File: src/rtl/ring_ro_sched_if.sv
`default_nettype none
// ============================================================================
//  Module      : ring_ro_sched_if
//  Description : Bus bundle between the ring readout scheduler, the lockstep
//                ring buffer RAMs and the downstream sample consumer.
//                  wr_en_o / wr_addr_o      shared write strobe and address
//                  rd_en_o / rd_addr_o      read strobe and address
//                  ch_sel_o                 channel select for the mem_q_i mux
//                  mem_q_i                  selected read data (1 cycle late)
//                  dout_o / dout_ch_o       output sample and its channel
//                  dout_valid_o / dout_ready_i / dout_last_o  stream handshake
//                master = scheduler side, slave = RAM/consumer side.
//  Revision    : 1.0 - initial release
// ============================================================================
interface ring_ro_sched_if #(
   parameter int SIZE = 8,
   parameter int DW   = 12,
   parameter int CHW  = 2
);
   logic            wr_en_o;
   logic [SIZE-1:0] wr_addr_o;
   logic            rd_en_o;
   logic [SIZE-1:0] rd_addr_o;
   logic [CHW-1:0]  ch_sel_o;
   logic [DW-1:0]   mem_q_i;
   logic [DW-1:0]   dout_o;
   logic [CHW-1:0]  dout_ch_o;
   logic            dout_valid_o;
   logic            dout_ready_i;
   logic            dout_last_o;

   modport master (
      output wr_en_o, wr_addr_o, rd_en_o, rd_addr_o, ch_sel_o,
      input  mem_q_i,
      output dout_o, dout_ch_o, dout_valid_o, dout_last_o,
      input  dout_ready_i
   );

   modport slave (
      input  wr_en_o, wr_addr_o, rd_en_o, rd_addr_o, ch_sel_o,
      output mem_q_i,
      input  dout_o, dout_ch_o, dout_valid_o, dout_last_o,
      output dout_ready_i
   );
endinterface
`default_nettype wire

File: src/rtl/ring_ro_sched.sv
`default_nettype none
// ============================================================================
//  Module      : ring_ro_sched
//  Description : Acquisition / readout sequencer for NCH lockstep ring
//                buffers. Writes continuously while armed, runs a
//                post-trigger window, freezes writes, then reads `howmany`
//                samples per channel (channel 0 first) into a 2-deep skid
//                buffer feeding a valid/ready stream.
//  Ports       : clk, rst_n (sync, active low)
//                arm_i, trig_i, posttrig_i, offset_i, howmany_i  control
//                bus (ring_ro_sched_if.master)  RAM and output stream
//                busy_o, done_o, trig_lost_o                     status
//  Revision    : 1.0 - initial release
// ============================================================================
module ring_ro_sched #(
   parameter int SIZE = 8,
   parameter int DW   = 12,
   parameter int NCH  = 4,
   parameter int CHW  = 2
) (
   input  wire logic            clk,
   input  wire logic            rst_n,
   input  wire logic            arm_i,
   input  wire logic            trig_i,
   input  wire logic [SIZE-1:0] posttrig_i,
   input  wire logic [SIZE-1:0] offset_i,
   input  wire logic [SIZE-1:0] howmany_i,
   ring_ro_sched_if.master      bus,
   output logic                 busy_o,
   output logic                 done_o,
   output logic                 trig_lost_o
);

   localparam logic [CHW-1:0] c_LAST_CH = CHW'(NCH - 1);
   localparam int             c_SKW     = DW + CHW + 1;   // {last, ch, data}

   typedef enum logic [2:0] {
      S_IDLE  = 3'd0,
      S_ACQ   = 3'd1,
      S_POST  = 3'd2,
      S_READ  = 3'd3,
      S_DRAIN = 3'd4
   } state_t;

   state_t           r_state, w_state_nxt;

   logic [SIZE-1:0]  r_wr_addr;
   logic [SIZE-1:0]  r_post_cnt;
   logic [SIZE-1:0]  r_offset;
   logic [SIZE-1:0]  r_howmany;
   logic [SIZE-1:0]  r_start;
   logic [SIZE-1:0]  r_rd_addr;
   logic [SIZE-1:0]  r_rd_cnt;
   logic [CHW-1:0]   r_ch;
   logic             r_inflight;
   logic [CHW-1:0]   r_q_ch;
   logic             r_q_last;
   logic [c_SKW-1:0] r_sk0, r_sk1;
   logic [1:0]       r_occ;
   logic             r_trig_lost;

   logic             w_wr_en, w_rd_en, w_done, w_read_entry;
   logic             w_pop, w_room, w_ch_end, w_last_rd, w_busy;
   logic [2:0]       w_pending;
   logic [SIZE-1:0]  w_start;
   logic [c_SKW-1:0] w_push;

   // Samples held or already requested after this cycle's pop; a new read is
   // only legal if its data is guaranteed a free slot when it arrives.
   assign w_pop     = (r_occ != 2'd0) && bus.dout_ready_i;
   assign w_pending = 3'(r_occ) + {2'b00, r_inflight} - {2'b00, w_pop};
   assign w_room    = (w_pending < 3'd2);

   assign w_ch_end  = (r_rd_cnt == r_howmany - SIZE'(1));
   assign w_last_rd = w_ch_end && (r_ch == c_LAST_CH);

   // The write in the exit cycle is still happening, so stop = addr + 1.
   // Leaving ACQ directly (posttrig 0) uses the offset being latched now.
   assign w_start = (r_wr_addr + SIZE'(1)) -
                    ((r_state == S_ACQ) ? offset_i : r_offset);

   assign w_push  = {r_q_last, r_q_ch, bus.mem_q_i};
   assign w_busy  = (r_state == S_POST) || (r_state == S_READ) ||
                    (r_state == S_DRAIN);

   always_ff @(posedge clk) begin
      if (!rst_n) r_state <= S_IDLE;
      else        r_state <= w_state_nxt;
   end

   always_comb begin
      w_state_nxt  = r_state;
      w_wr_en      = 1'b0;
      w_rd_en      = 1'b0;
      w_done       = 1'b0;
      w_read_entry = 1'b0;
      case (r_state)
         S_IDLE: begin
            if (arm_i) w_state_nxt = S_ACQ;
         end
         S_ACQ: begin
            w_wr_en = 1'b1;
            if (trig_i) begin
               if (posttrig_i == '0) begin
                  w_state_nxt  = S_READ;
                  w_read_entry = 1'b1;
               end else begin
                  w_state_nxt  = S_POST;
               end
            end else if (!arm_i) begin
               w_state_nxt = S_IDLE;
            end
         end
         S_POST: begin
            w_wr_en = 1'b1;
            if (r_post_cnt == SIZE'(1)) begin
               w_state_nxt  = S_READ;
               w_read_entry = 1'b1;
            end
         end
         S_READ: begin
            if (r_howmany == '0) begin
               w_state_nxt = S_DRAIN;
            end else if (w_room) begin
               w_rd_en = 1'b1;
               if (w_last_rd) w_state_nxt = S_DRAIN;
            end
         end
         S_DRAIN: begin
            if ((r_occ == 2'd0) && !r_inflight) begin
               w_done      = 1'b1;
               w_state_nxt = arm_i ? S_ACQ : S_IDLE;
            end
         end
         default: w_state_nxt = S_IDLE;
      endcase
   end

   always_ff @(posedge clk) begin
      if (!rst_n) begin
         r_wr_addr   <= '0;
         r_post_cnt  <= '0;
         r_offset    <= '0;
         r_howmany   <= '0;
         r_start     <= '0;
         r_rd_addr   <= '0;
         r_rd_cnt    <= '0;
         r_ch        <= '0;
         r_inflight  <= 1'b0;
         r_q_ch      <= '0;
         r_q_last    <= 1'b0;
         r_sk0       <= '0;
         r_sk1       <= '0;
         r_occ       <= 2'd0;
         r_trig_lost <= 1'b0;
      end else begin
         if (w_wr_en) r_wr_addr <= r_wr_addr + SIZE'(1);

         if ((r_state == S_ACQ) && trig_i) begin
            r_offset   <= offset_i;
            r_howmany  <= howmany_i;
            r_post_cnt <= posttrig_i;
         end else if (r_state == S_POST) begin
            r_post_cnt <= r_post_cnt - SIZE'(1);
         end

         // Each channel restarts at the same window start address.
         if (w_read_entry) begin
            r_start   <= w_start;
            r_rd_addr <= w_start;
            r_rd_cnt  <= '0;
            r_ch      <= '0;
         end else if (w_rd_en) begin
            if (w_ch_end) begin
               r_rd_cnt  <= '0;
               r_rd_addr <= r_start;
               if (!w_last_rd) r_ch <= r_ch + CHW'(1);
            end else begin
               r_rd_cnt  <= r_rd_cnt + SIZE'(1);
               r_rd_addr <= r_rd_addr + SIZE'(1);
            end
         end

         r_inflight <= w_rd_en;
         r_q_ch     <= r_ch;
         r_q_last   <= w_last_rd;

         // Head slot r_sk0 always drives the stream so it stays put on stall.
         case ({r_inflight, w_pop})
            2'b10: begin
               if (r_occ == 2'd0) r_sk0 <= w_push;
               else               r_sk1 <= w_push;
               r_occ <= r_occ + 2'd1;
            end
            2'b01: begin
               r_sk0 <= r_sk1;
               r_occ <= r_occ - 2'd1;
            end
            2'b11: begin
               if (r_occ == 2'd1) begin
                  r_sk0 <= w_push;
               end else begin
                  r_sk0 <= r_sk1;
                  r_sk1 <= w_push;
               end
            end
            default: ;
         endcase

         r_trig_lost <= trig_i && w_busy;
      end
   end

   assign bus.wr_en_o      = w_wr_en;
   assign bus.wr_addr_o    = r_wr_addr;
   assign bus.rd_en_o      = w_rd_en;
   assign bus.rd_addr_o    = r_rd_addr;
   assign bus.ch_sel_o     = r_ch;
   assign bus.dout_o       = r_sk0[DW-1:0];
   assign bus.dout_ch_o    = r_sk0[DW+CHW-1:DW];
   assign bus.dout_last_o  = r_sk0[c_SKW-1];
   assign bus.dout_valid_o = (r_occ != 2'd0);
   assign busy_o           = w_busy;
   assign done_o           = w_done;
   assign trig_lost_o      = r_trig_lost;

endmodule
`default_nettype wire

File: src/flat_wrapper.sv
// flat-port wrapper written by rule: the top's interface ports become plain ports
module ring_ro_sched_flat 
#(
   parameter int SIZE = 8,
   parameter int DW   = 12,
   parameter int NCH  = 4,
   parameter int CHW  = 2
)
  (clk, rst_n, arm_i, trig_i, posttrig_i, offset_i, howmany_i, busy_o, done_o, trig_lost_o, bus_wr_en_o, bus_wr_addr_o, bus_rd_en_o, bus_rd_addr_o, bus_ch_sel_o, bus_mem_q_i, bus_dout_o, bus_dout_ch_o, bus_dout_valid_o, bus_dout_last_o, bus_dout_ready_i);
  ring_ro_sched_if #(.SIZE(SIZE), .DW(DW), .CHW(CHW)) bus_i ();
  input  wire logic clk;
  input  wire logic rst_n;
  input  wire logic arm_i;
  input  wire logic trig_i;
  input  wire logic [SIZE-1:0] posttrig_i;
  input  wire logic [SIZE-1:0] offset_i;
  input  wire logic [SIZE-1:0] howmany_i;
  output logic busy_o;
  output logic done_o;
  output logic trig_lost_o;
  output wire logic [$bits(bus_i.wr_en_o)-1:0] bus_wr_en_o;
  output wire logic [$bits(bus_i.wr_addr_o)-1:0] bus_wr_addr_o;
  output wire logic [$bits(bus_i.rd_en_o)-1:0] bus_rd_en_o;
  output wire logic [$bits(bus_i.rd_addr_o)-1:0] bus_rd_addr_o;
  output wire logic [$bits(bus_i.ch_sel_o)-1:0] bus_ch_sel_o;
  input wire logic [$bits(bus_i.mem_q_i)-1:0] bus_mem_q_i;
  output wire logic [$bits(bus_i.dout_o)-1:0] bus_dout_o;
  output wire logic [$bits(bus_i.dout_ch_o)-1:0] bus_dout_ch_o;
  output wire logic [$bits(bus_i.dout_valid_o)-1:0] bus_dout_valid_o;
  output wire logic [$bits(bus_i.dout_last_o)-1:0] bus_dout_last_o;
  input wire logic [$bits(bus_i.dout_ready_i)-1:0] bus_dout_ready_i;
  assign bus_wr_en_o = bus_i.wr_en_o;
  assign bus_wr_addr_o = bus_i.wr_addr_o;
  assign bus_rd_en_o = bus_i.rd_en_o;
  assign bus_rd_addr_o = bus_i.rd_addr_o;
  assign bus_ch_sel_o = bus_i.ch_sel_o;
  assign bus_i.mem_q_i = bus_mem_q_i;
  assign bus_dout_o = bus_i.dout_o;
  assign bus_dout_ch_o = bus_i.dout_ch_o;
  assign bus_dout_valid_o = bus_i.dout_valid_o;
  assign bus_dout_last_o = bus_i.dout_last_o;
  assign bus_i.dout_ready_i = bus_dout_ready_i;
  ring_ro_sched #(.SIZE(SIZE), .DW(DW), .NCH(NCH), .CHW(CHW)) u_core (.clk(clk), .rst_n(rst_n), .arm_i(arm_i), .trig_i(trig_i), .posttrig_i(posttrig_i), .offset_i(offset_i), .howmany_i(howmany_i), .bus(bus_i), .busy_o(busy_o), .done_o(done_o), .trig_lost_o(trig_lost_o));
endmodule
File: config.mk
export PLATFORM = asap7
export DESIGN_NAME = ring_ro_sched_flat
export DESIGN_NICKNAME = d
export VERILOG_FILES = /design/src/rtl/ring_ro_sched_if.sv /design/src/rtl/ring_ro_sched.sv /design/src/flat_wrapper.sv
export SDC_FILE = /design/constraint.sdc
export NUM_CORES = 1
export LEC_CHECK = 0
export BUFFER_PORTS_ARGS = -buffer_cell BUFx2_ASAP7_75t_R
export CAP_MARGIN = 0
export CORE_UTILIZATION = 50
export CORNER = TC
export DETAILED_ROUTE_END_ITERATION = 8
export GPL_TIMING_DRIVEN = 0
export PLACE_DENSITY = 0.68
export SKIP_CTS_REPAIR_TIMING = 1
export SLEW_MARGIN = 20
export SYNTH_ARGS = -nofsm -noshare
export SYNTH_HDL_FRONTEND = slang
export SYNTH_SLANG_ARGS = --single-unit
File: constraint.sdc
# times in ps, capacitances in fF
create_clock -name clk -period 510 [get_ports clk]
set_clock_uncertainty 5 [all_clocks]
set_input_delay 102 -clock clk [delete_from_list [all_inputs] [get_ports clk]]
set_output_delay 102 -clock clk [all_outputs]
set_load 5 [all_outputs]
==> results of run 1 <==
[cells in the mapped netlist, types with 3 or more instances]
cell type and number:
AO31x2_ASAP7_75t_R 4, OA31x2_ASAP7_75t_R 8, AOI211x1_ASAP7_75t_R 3, OA211x2_ASAP7_75t_R 58
BUFx2_ASAP7_75t_R 33, AND3x1_ASAP7_75t_R 34, NOR3x1_ASAP7_75t_R 4, BUFx3_ASAP7_75t_R 6
OR3x1_ASAP7_75t_R 24, XOR2x2_ASAP7_75t_R 7, OA22x2_ASAP7_75t_R 3, AND4x1_ASAP7_75t_R 12
NAND2x1_ASAP7_75t_R 69, AO21x1_ASAP7_75t_R 42, AO32x1_ASAP7_75t_R 3, OR5x1_ASAP7_75t_R 6
DFFHQNx1_ASAP7_75t_R 98, AOI21x1_ASAP7_75t_R 10, OA21x2_ASAP7_75t_R 44, INVx1_ASAP7_75t_R 72
OR4x1_ASAP7_75t_R 11, AND2x2_ASAP7_75t_R 24, NOR2x1_ASAP7_75t_R 28, XNOR2x2_ASAP7_75t_R 28
OAI21x1_ASAP7_75t_R 10, OR2x2_ASAP7_75t_R 11
[flip-flops by register name (all words and copies together), names as in the netlist, 2 cells and up]
signal and count:
u_core.r_sk0 15, u_core.r_sk1 15, u_core.bus.rd_addr_o 8, u_core.bus.wr_addr_o 8, u_core.r_howmany 8, u_core.r_offset 8
u_core.r_post_cnt 8, u_core.r_rd_cnt 8, u_core.r_start 8, u_core.r_state 3, u_core.bus.ch_sel_o 2, u_core.r_occ 2
u_core.r_q_ch 2
[metrics by stage]
| step | util [%] | instance area, um2 |
|---|---|---|
| after CTS | 56.9 | 96.0 |
| after global placement | 55.6 | 93.8 |
| after floorplan | - | 85.2 |
| after global routing | 56.9 | 96.0 |
| after detailed placement | 55.6 | 93.8 |
| final | 56.9 | 96.0 |
[logic make-up after synthesis]
family | synth area share, %
simple gates | 24.9
compound gates | 26.8
buf+inv | 7.48
flops | 33.5
xor+xnor | 6.79
fa+ha+maj | 0.479
[critical path: cells and delay by family (launching register included)]
| family | cells | cell delay (ps) |
|---|---|---|
| compound gates | 4 | 118 |
| xor+xnor | 1 | 37 |
| fa+ha+maj | 2 | 69 |
| buf+inv | 3 | 73 |
| flops | 1 | 78 |
| simple gates | 3 | 85 |
[path summary, 6_finish.rpt]
kind	startpoint	to	slack [ps]
worst max-delay path	u_core.r_state[2]	u_core.r_start[7]	39
worst min-delay path	howmany_i[6]	u_core.r_howmany[6]	55
worst max register to register	u_core.r_state[2]	u_core.r_start[7]	39
worst min register to register	u_core.r_start[7]	u_core.r_start[7]	66
[cell type report]
cell class / instances / area [um2] / area share (%)
Clock buffer: 10 / 1.36 / 1.41
Tap cell: 96 / 2.80 / 2.92
Buffer: 41 / 3.22 / 3.36
Multi-Input combinational cell: 462 / 50.3 / 52.4
Inverter: 72 / 3.15 / 3.28
Timing Repair Buffer: 79 / 5.76 / 6.00
Clock inverter: 6 / 0.889 / 0.926
Sequential cell: 98 / 28.6 / 29.8
[metal layers]
metal | routed length (um) | GRT usage [%]
M4 | 150 | 2.38
M5 | 57 | 2.95
M7 | 0 | 0
M6 | 0 | 0
M3 | 889 | 19.9
M2 | 713 | 22.0
[power groups by stage]
stage	Combinational (mW)	Sequential, mW	Clock [mW]
final	0.510	0.318	0.150
after global routing	0.532	0.321	0.157
after CTS	0.509	0.318	0.150
after floorplan	0.442	0.324	0
after global placement	0.503	0.328	0
after detailed placement	0.508	0.329	0
[layout by cell type, fill, tap and decap left out, types with 11 or more instances in the layout]
cell / synthesis / final
INVx1_ASAP7_75t_R: 72 / 72
OR3x1_ASAP7_75t_R: 24 / 24
BUFx2_ASAP7_75t_R: 33 / 112
OA21x2_ASAP7_75t_R: 44 / 44
AND3x1_ASAP7_75t_R: 34 / 34
OA211x2_ASAP7_75t_R: 58 / 58
AND4x1_ASAP7_75t_R: 12 / 12
XNOR2x2_ASAP7_75t_R: 28 / 28
OR2x2_ASAP7_75t_R: 11 / 11
DFFHQNx1_ASAP7_75t_R: 98 / 98
AND2x2_ASAP7_75t_R: 24 / 24
OR4x1_ASAP7_75t_R: 11 / 11
NOR2x1_ASAP7_75t_R: 28 / 28
AO21x1_ASAP7_75t_R: 42 / 42
NAND2x1_ASAP7_75t_R: 69 / 69
==> impl_metrics.ini, run 1 <==
[outcome]
run_status = complete, no violations

[timing]
max-slew-margin-rel_pct = 63.7
pin_slew_with_the_least_headroom_to_its_limit_ps = 116
worst_hold_slack_ps = 55.1
max_slew_violations = 0
max_freq_mhz = 2120
final.setup.tns_ps = 0
finalHoldViolCount = 0
finalSetupViolations = 0
part_of_the_cycle_the_worst_path_needs_pct = 92.3
period_needed_ps = 471
final_critical_path_setup_slack_ps = 39.3
grt_setup_unrepaired = no

[yosys]
synth.yosys.warnings = 1
dominantRegCellSynth = DFFHQNx1_ASAP7_75t_R
synth_seq_area_share_pct = 33.5
postSynthRegisterBits = 98
synth.avg_cell_area_um2 = 0.127
synthesis.area_um2 = 85.2
synth_top_area_share_pct = 33.5
netlist_instances = 673
async_reset_ff_share_pct = 0
mappedNetlistNets = 716
synth.distinct_cells = 41
synth_top_cells_by_area = DFFHQNx1_ASAP7_75t_R 34%, OA211x2_ASAP7_75t_R 7.9%, NAND2x1_ASAP7_75t_R 7.1%
synth_top_cell_by_area = DFFHQNx1_ASAP7_75t_R

[worst_setup_path]
crit_path_cell_trace = INVx1, OR3x1, BUFx2, AO21x1, OR2x2, FAx1, FAx1, INVx1, AND3x1, OA31x2, OA31x2, XNOR2x2, AO22x1
critical_path.max_stage_delay_ps = 78
critical_path.startpoint_type = register
critPathMaxFanout = 9
worst_path_arrival_time_ps = 532
worst_path_class_setup = register to register
endpoint_kind = register
critical_path_data_required_time_ps = 571
slowest_stage = DFFHQNx1_ASAP7_75t_R
register_to_register_path_depth = 13

[final_layout]
post_route_cells_drive_above_1_share_pct = 42.8
syn_to_final_growth_pct = 12.7
finish.net_count = 806
layout.filler_cells = 932
antenna_cells_inserted = 0
fin_cells = 864

[global_route]
overflow = 0
grt_max_degree = 19
global_route_wire_length_before_repair_um = 2880
vias_in_the_first_global_route = 6030
grt.total_usage_pct = 9.74

[clock_tree]
tritoncts_clock_tree = done
path_clk_slew_ps = 33
cts-buffers-inserted = 9
h-tree-depth = 3
cts_buffer_depth = 2
worst_skew_pair.late_latency_ps = 69
cts_num_sinks = 98
cts.root.buffer_cell = BUFx4_ASAP7_75t_R

[power]
power.share.clock_pct = 15.3
internal_power_mw = 0.597
power.ir.vdd_worst_mv = 3.24
power.share.combinational_pct = 52.1
power.switching_mw = 0.381
p_sw_share_pct = 39.0
leakagePower_nw = 93.1
power.sequential.fraction_pct = 32.6
pwr_total_mw = 0.978
cellPowerDensity_nw_per_um2 = 10200

[routing]
ant_nets = 0
vias = 6395
route.detailed.wl_per_inst_um = 2.10
post-route-drc-count = 0
tritonroute_pass_1_iters = 4
via_per_inst = 7.40
dr.first_iter.drc_count = 136
detail_route.wirelength_um = 1810

[floorplan]
ios = 80
die_area_um2 = 227
rows = 48
design.core.area_um2 = 169
initial_core_util_pct = 50.5
die_height_um = 15.1
die_width_um = 15.1

[worst_hold_path]
hp_class = input pin to register
worstHoldPathCells = 2

[place]
globalplace.congestion = 0.568
io_buffers = 79
placement.setup.worst_slack_ps = 39.9
dp_cells = 848
hpwlAfterDp_um = 1390

[run]
maxCapViolCount = 0
Power figures use the tool's default switching activity.
==> run 2: changes to the inputs <==
--- a/config.mk
+++ b/config.mk
@@ -7,11 +7,11 @@
 export LEC_CHECK = 0
 export BUFFER_PORTS_ARGS = -buffer_cell BUFx2_ASAP7_75t_R
 export CAP_MARGIN = 0
-export CORE_UTILIZATION = 50
+export CORE_UTILIZATION = 59
 export CORNER = TC
 export DETAILED_ROUTE_END_ITERATION = 8
 export GPL_TIMING_DRIVEN = 0
-export PLACE_DENSITY = 0.68
+export PLACE_DENSITY = 0.78
 export SKIP_CTS_REPAIR_TIMING = 1
 export SLEW_MARGIN = 20
 export SYNTH_ARGS = -nofsm -noshare
==> impl_metrics.ini, run 2 (synthesis results as in run 1) <==
[outcome]
run_status = complete, no violations

[worst_hold_path]
hp_class = input pin to register
holdPathEnd = u_core.r_howmany[7]
worst_hold_startpoint = howmany_i[7]
worstHoldPathCells = 2

[place]
hpwlAfterDp_um = 1330
globalplace.congestion = 0.560
io_buffers = 79
placement.cell_area_um2 = 93.5

[timing]
finalHoldViolCount = 0
period_needed_ps = 480
max-slew-margin-rel_pct = 64.3
max_slew_violations = 0
worst_hold_slack_ps = 56.0
finalSetupViolations = 0
max_freq_mhz = 2080
pin_slew_with_the_least_headroom_to_its_limit_ps = 114
final.setup.tns_ps = 0
grt_setup_unrepaired = no
part_of_the_cycle_the_worst_path_needs_pct = 94.1

[routing]
post-route-drc-count = 0
vias = 6340
tritonroute_pass_1_iters = 4
route.detailed.wl_per_inst_um = 2.04
detail_route.wirelength_um = 1740
ant_nets = 0
dr.first_iter.drc_count = 114
via_per_inst = 7.41

[worst_setup_path]
startpoint = u_core.r_state[2]
register_to_register_path_depth = 13
worst_path_arrival_time_ps = 541
endpoint_kind = register
critical_path.startpoint_type = register
critical_path_data_required_time_ps = 571
setup.reg_to_reg.worst_slack_ps = 30
critPathMaxFanout = 9
r2r-start = u_core.r_state[2]
reg2reg_to = u_core.r_start[7]
worst_path_class_setup = register to register

[floorplan]
design.core.area_um2 = 142
die_area_um2 = 197
initial_core_util_pct = 59.8
ios = 80
rows = 44
die_width_um = 14.0
die_height_um = 14.0

[final_layout]
layout.cell_area.non_filler_um2 = 96.5
antenna_cells_inserted = 0
multi_input_comb_area_um2 = 50.3
reg_top3 = u_core.r_sk0 x15, u_core.r_sk1 x15
post_route_cells_drive_above_1_share_pct = 42.8
syn_to_final_growth_pct = 13.3
finish.net_count = 806
final_cell_mix = 112 x BUFx2_ASAP7_75t_R, 98 x DFFHQNx1_ASAP7_75t_R, 72 x INVx1_ASAP7_75t_R, 69 x NAND2x1_ASAP7_75t_R, 58 x OA211x2_ASAP7_75t_R
final_util_pct = 67.8
layout.filler_cells = 779
final_common_cell = BUFx2_ASAP7_75t_R
ff_latch_area_um2 = 28.6

[power]
cellPowerDensity_nw_per_um2 = 10300
power.sequential.fraction_pct = 32.0
power.switching_mw = 0.381
internal_power_mw = 0.615
power.share.clock_pct = 16.8
power.share.combinational_pct = 51.2
p_sw_share_pct = 38.2
leakagePower_nw = 93.6
power.ir.vdd_worst_mv = 3.27

[global_route]
grt_max_degree = 19
grt.total_usage_pct = 11.0
global_route_wire_length_before_repair_um = 2800
vias_in_the_first_global_route = 5961
overflow = 0

[clock_tree]
cts-buffers-inserted = 9
tritoncts_clock_tree = done
path_clk_slew_ps = 32
h-tree-depth = 3
cts_num_sinks = 98
worst_skew_pair.late_latency_ps = 69
cts.root.buffer_cell = BUFx4_ASAP7_75t_R
cts_buffer_depth = 2

[run]
maxCapViolCount = 0
run 2: worst max-delay path by stage:
stage | endpoint | slack (ps)
6_report | u_core.r_start[7] | 30
5_1_grt | u_core.r_start[7] | 16
4_1_cts | u_core.r_start[7] | 37
3_5_place_dp | u_core.bus.rd_addr_o[5] | 42
3_3_place_gp | u_core.bus.rd_addr_o[5] | 45
2_1_floorplan | u_core.bus.rd_addr_o[5] | 73
run 2: worst max-delay path, cell delays in order, from the launching register on:
cell,delay [ps]
DFFHQNx1_ASAP7_75t_R,79
INVx1_ASAP7_75t_R,24
OR3x1_ASAP7_75t_R,32
BUFx2_ASAP7_75t_R,30
AO21x1_ASAP7_75t_R,30
OR2x2_ASAP7_75t_R,26
FAx1_ASAP7_75t_R,37
FAx1_ASAP7_75t_R,38
INVx1_ASAP7_75t_R,20
AND3x1_ASAP7_75t_R,28
OA31x2_ASAP7_75t_R,32
OA31x2_ASAP7_75t_R,30
XNOR2x2_ASAP7_75t_R,37
AO22x1_ASAP7_75t_R,27
run 2: layout make-up:
| class | instances | share of cell area (%) |
|---|---|---|
| clock inverters | 5 | 1.22 |
| repair buffers | 79 | 5.97 |
| inverters | 72 | 3.26 |
| clock buffers | 11 | 1.86 |
| flip-flops and latches | 98 | 29.6 |
| plain buffers | 41 | 3.34 |
| well taps | 88 | 2.66 |
| multi-input cells | 462 | 52.1 |
run 2: power groups by stage:
stage / clock network, mW / logic [mW] / registers, mW
2_1_floorplan: 0 / 0.442 / 0.324
3_3_place_gp: 0 / 0.500 / 0.329
3_5_place_dp: 0 / 0.506 / 0.329
4_1_cts: 0.167 / 0.508 / 0.319
5_1_grt: 0.174 / 0.531 / 0.321
6_report: 0.167 / 0.510 / 0.319
run 2: layer usage:
layer  track usage [%]  routed length [um]  vias up
M7                   0                   0        -
M6                   0                   0        0
M5                3.48                  63        0
M4                2.60                 140       68
M3                23.7                 894      350
M2                23.4                 646     3408
M1                   -                   -     2514
run 2: stage by stage:
step	power, mW	setup WS, ps	cells
final	0.995	29.9	856
after global routing	1.03	16.2	856
after CTS	0.994	36.9	856
after detailed placement	0.835	41.9	840
after global placement	0.829	45.3	840
after floorplan	0.766	72.8	673
==> run 3: changes to the inputs <==
--- a/config.mk
+++ b/config.mk
@@ -5,6 +5,7 @@
 export SDC_FILE = /design/constraint.sdc
 export NUM_CORES = 1
 export LEC_CHECK = 0
+export ABC_AREA = 1
 export BUFFER_PORTS_ARGS = -buffer_cell BUFx2_ASAP7_75t_R
 export CAP_MARGIN = 0
 export CORE_UTILIZATION = 59
@@ -12,6 +13,7 @@
 export DETAILED_ROUTE_END_ITERATION = 8
 export GPL_TIMING_DRIVEN = 0
 export PLACE_DENSITY = 0.78
+export REMOVE_ABC_BUFFERS = 1
 export SKIP_CTS_REPAIR_TIMING = 1
 export SLEW_MARGIN = 20
 export SYNTH_ARGS = -nofsm -noshare
==> impl_metrics.ini, run 3 <==
[timing]
max_freq_mhz = 2060
final.setup.tns_ps = 0
grt_setup_unrepaired = no
max_slew_violations = 0
finalSetupViolations = 0
part_of_the_cycle_the_worst_path_needs_pct = 95.2
period_needed_ps = 485
finalHoldViolCount = 0
pin_slew_with_the_least_headroom_to_its_limit_ps = 229
final_critical_path_setup_slack_ps = 24.5
max-slew-margin-rel_pct = 28.4
worst_hold_slack_ps = 46.5

[floorplan]
rows = 44
ios = 80
die_area_um2 = 196
design.core.area_um2 = 142
die_width_um = 14.0
initial_core_util_pct = 59.8
die_height_um = 14.0

[worst_setup_path]
setup.reg_to_reg.worst_slack_ps = 25
critPathMaxFanout = 24
critical_path.startpoint_type = register
critical_path_data_required_time_ps = 560
reg2reg_to = u_core.bus.ch_sel_o[0]
worst_path_class_setup = register to register
endpoint_kind = register
r2r-start = u_core.r_state[2]
register_to_register_path_depth = 12
worst_path_arrival_time_ps = 535
startpoint = u_core.r_state[2]
endpoint = u_core.bus.ch_sel_o[0]

[clock_tree]
cts.root.buffer_cell = BUFx4_ASAP7_75t_R
tritoncts_clock_tree = done
cts_buffer_depth = 2
path_clk_slew_ps = 32
cts_num_sinks = 98
cts-buffers-inserted = 9
worst_skew_pair.late_latency_ps = 69
h-tree-depth = 3

[global_route]
grt.total_usage_pct = 9.55
overflow = 0
global_route_wire_length_before_repair_um = 2460
grt_max_degree = 37
vias_in_the_first_global_route = 5524

[final_layout]
post_route_cells_drive_above_1_share_pct = 32.0
reg_top3 = u_core.r_sk0 x15, u_core.r_sk1 x15
final_cell_mix = 108 x INVx1_ASAP7_75t_R, 98 x DFFHQNx1_ASAP7_75t_R, 79 x BUFx2_ASAP7_75t_R, 76 x AOI21x1_ASAP7_75t_R, 69 x OA21x2_ASAP7_75t_R
antenna_cells_inserted = 0
final_util_pct = 66.4
final_common_cell = INVx1_ASAP7_75t_R
finish.net_count = 806
layout.filler_cells = 764
fin_cells = 856
syn_to_final_growth_pct = 11.0

[routing]
dr.first_iter.drc_count = 100
post-route-drc-count = 0
ant_nets = 0
via_per_inst = 6.80
vias = 5824
detail_route.wirelength_um = 1480
tritonroute_pass_1_iters = 4
route.detailed.wl_per_inst_um = 1.73

[yosys]
top_count_cell_post_synth = INVx1_ASAP7_75t_R
dominantRegCellSynth = DFFHQNx1_ASAP7_75t_R
netlist_instances = 698
synth_top_cell_by_area = DFFHQNx1_ASAP7_75t_R
synth.distinct_cells = 38
postSynthRegisterBits = 98
synth_seq_area_share_pct = 33.7
synth_top_area_share_pct = 33.7
netlist_top_cells_count = 110 x INVx1_ASAP7_75t_R, 98 x DFFHQNx1_ASAP7_75t_R, 76 x AOI21x1_ASAP7_75t_R, 69 x OA21x2_ASAP7_75t_R, 60 x NAND2x1_ASAP7_75t_R
synthesis.area_um2 = 84.8
async_reset_ff_share_pct = 0
synth_top_cells_by_area = DFFHQNx1_ASAP7_75t_R 34%, AOI21x1_ASAP7_75t_R 10%, OA21x2_ASAP7_75t_R 8.3%
synth.yosys.warnings = 1
synth.avg_cell_area_um2 = 0.121

[worst_hold_path]
hp_class = register to register

[run]
maxCapViolCount = 0

[place]
hpwlAfterDp_um = 1120
dp_cells = 838
io_buffers = 79
placement.setup.worst_slack_ps = -52.5
globalplace.congestion = 0.540

[power]
power.ir.vdd_worst_mv = 3.07
leakagePower_nw = 86.0
cellPowerDensity_nw_per_um2 = 10800

[outcome]
run_status = complete, no violations
## run 3: changes by cell type in the layout (fill, tap and decap cells not counted), moves of 16 or more
cell	previous run	this run
NOR2x1_ASAP7_75t_R	28	44
INVx1_ASAP7_75t_R	72	108
OA211x2_ASAP7_75t_R	58	5
BUFx2_ASAP7_75t_R	112	79
OA21x2_ASAP7_75t_R	44	69
OAI21x1_ASAP7_75t_R	10	26
AOI21x1_ASAP7_75t_R	10	76
XNOR2x2_ASAP7_75t_R	28	2
XOR2x2_ASAP7_75t_R	7	24
## run 3: area by class of cell
class	instances	area [um2]	share of cell area, %
Multi-Input combinational cell	458	49.1	52.2
Sequential cell	98	28.6	30.4
Timing Repair Buffer	83	6.58	6.99
Inverter	113	5.07	5.39
Tap cell	88	2.57	2.73
Clock inverter	6	1.12	1.19
Clock buffer	10	1.04	1.10
## run 3: metal layers
layer  track usage [%]  vias to the layer above  routed length, um  part of all wire [%]
M7                   0                        -                  0                     0
M6                   0                        0                  0                     0
M1                   -                     2393                  -                     -
M4                2.86                       44                134                   9.1
M5                3.07                        0                 42                   2.8
M2                21.5                     3099                586                    40
M3                19.1                      288                717                    48
## run 3: worst min-delay path by stage
stage	slack (ps)	cells after the start	to	start
CTS	45	2	u_core.r_howmany[6]	howmany_i[6]
finish	47	1	u_core.r_sk1[14]	u_core.r_sk1[14]
global placement	47	1	u_core.r_offset[7]	u_core.r_offset[7]
global route	41	2	u_core.r_howmany[4]	howmany_i[4]
detailed placement	48	1	u_core.r_offset[0]	u_core.r_offset[0]
floorplan	46	1	u_core.r_offset[0]	u_core.r_offset[0]
## run 3: critical path, stage by stage (launching register included)
cell and delay, ps:
DFFHQNx1_ASAP7_75t_R 76, NAND2x1_ASAP7_75t_R 35, NOR2x2_ASAP7_75t_R 38, AND2x4_ASAP7_75t_R 49
INVx4_ASAP7_75t_R 39, NOR2x1_ASAP7_75t_R 26, AND2x2_ASAP7_75t_R 29, INVx1_ASAP7_75t_R 17
OAI21x1_ASAP7_75t_R 36, NOR2x2_ASAP7_75t_R 38, INVx2_ASAP7_75t_R 30, AO21x1_ASAP7_75t_R 30
AOI21x1_ASAP7_75t_R 13
## run 3: power breakdown
group | switching (mW) | leakage [nW] | total, mW | internal [mW]
clock | 0.0893 | 2.12 | 0.134 | 0.0445
sequential | 0.0394 | 21.6 | 0.337 | 0.298
combinational | 0.319 | 62.3 | 0.549 | 0.230
total | 0.448 | 86.0 | 1.02 | 0.572
## run 3: cells by family (layout without fill, tap and decap cells)
logic type	Yosys count	count (layout)	share of synthesized area, %
compound gates	235	235	29.8
xor+xnor	27	27	5.13
fa+ha+maj	3	3	0.637
buf+inv	142	212	8.53
flops	98	98	33.7
simple gates	193	193	22.2
## run 3: stage by stage
| stage | instance area, um2 | total power, mW |
|---|---|---|
| 4_1_cts | 93.6 | 1.02 |
| 6_report | 94.1 | 1.02 |
| 2_1_floorplan | 82.5 | 0.820 |
| 5_1_grt | 94.1 | 1.06 |
| 3_5_place_dp | 91.4 | 0.895 |
| 3_3_place_gp | 90.9 | 0.885 |
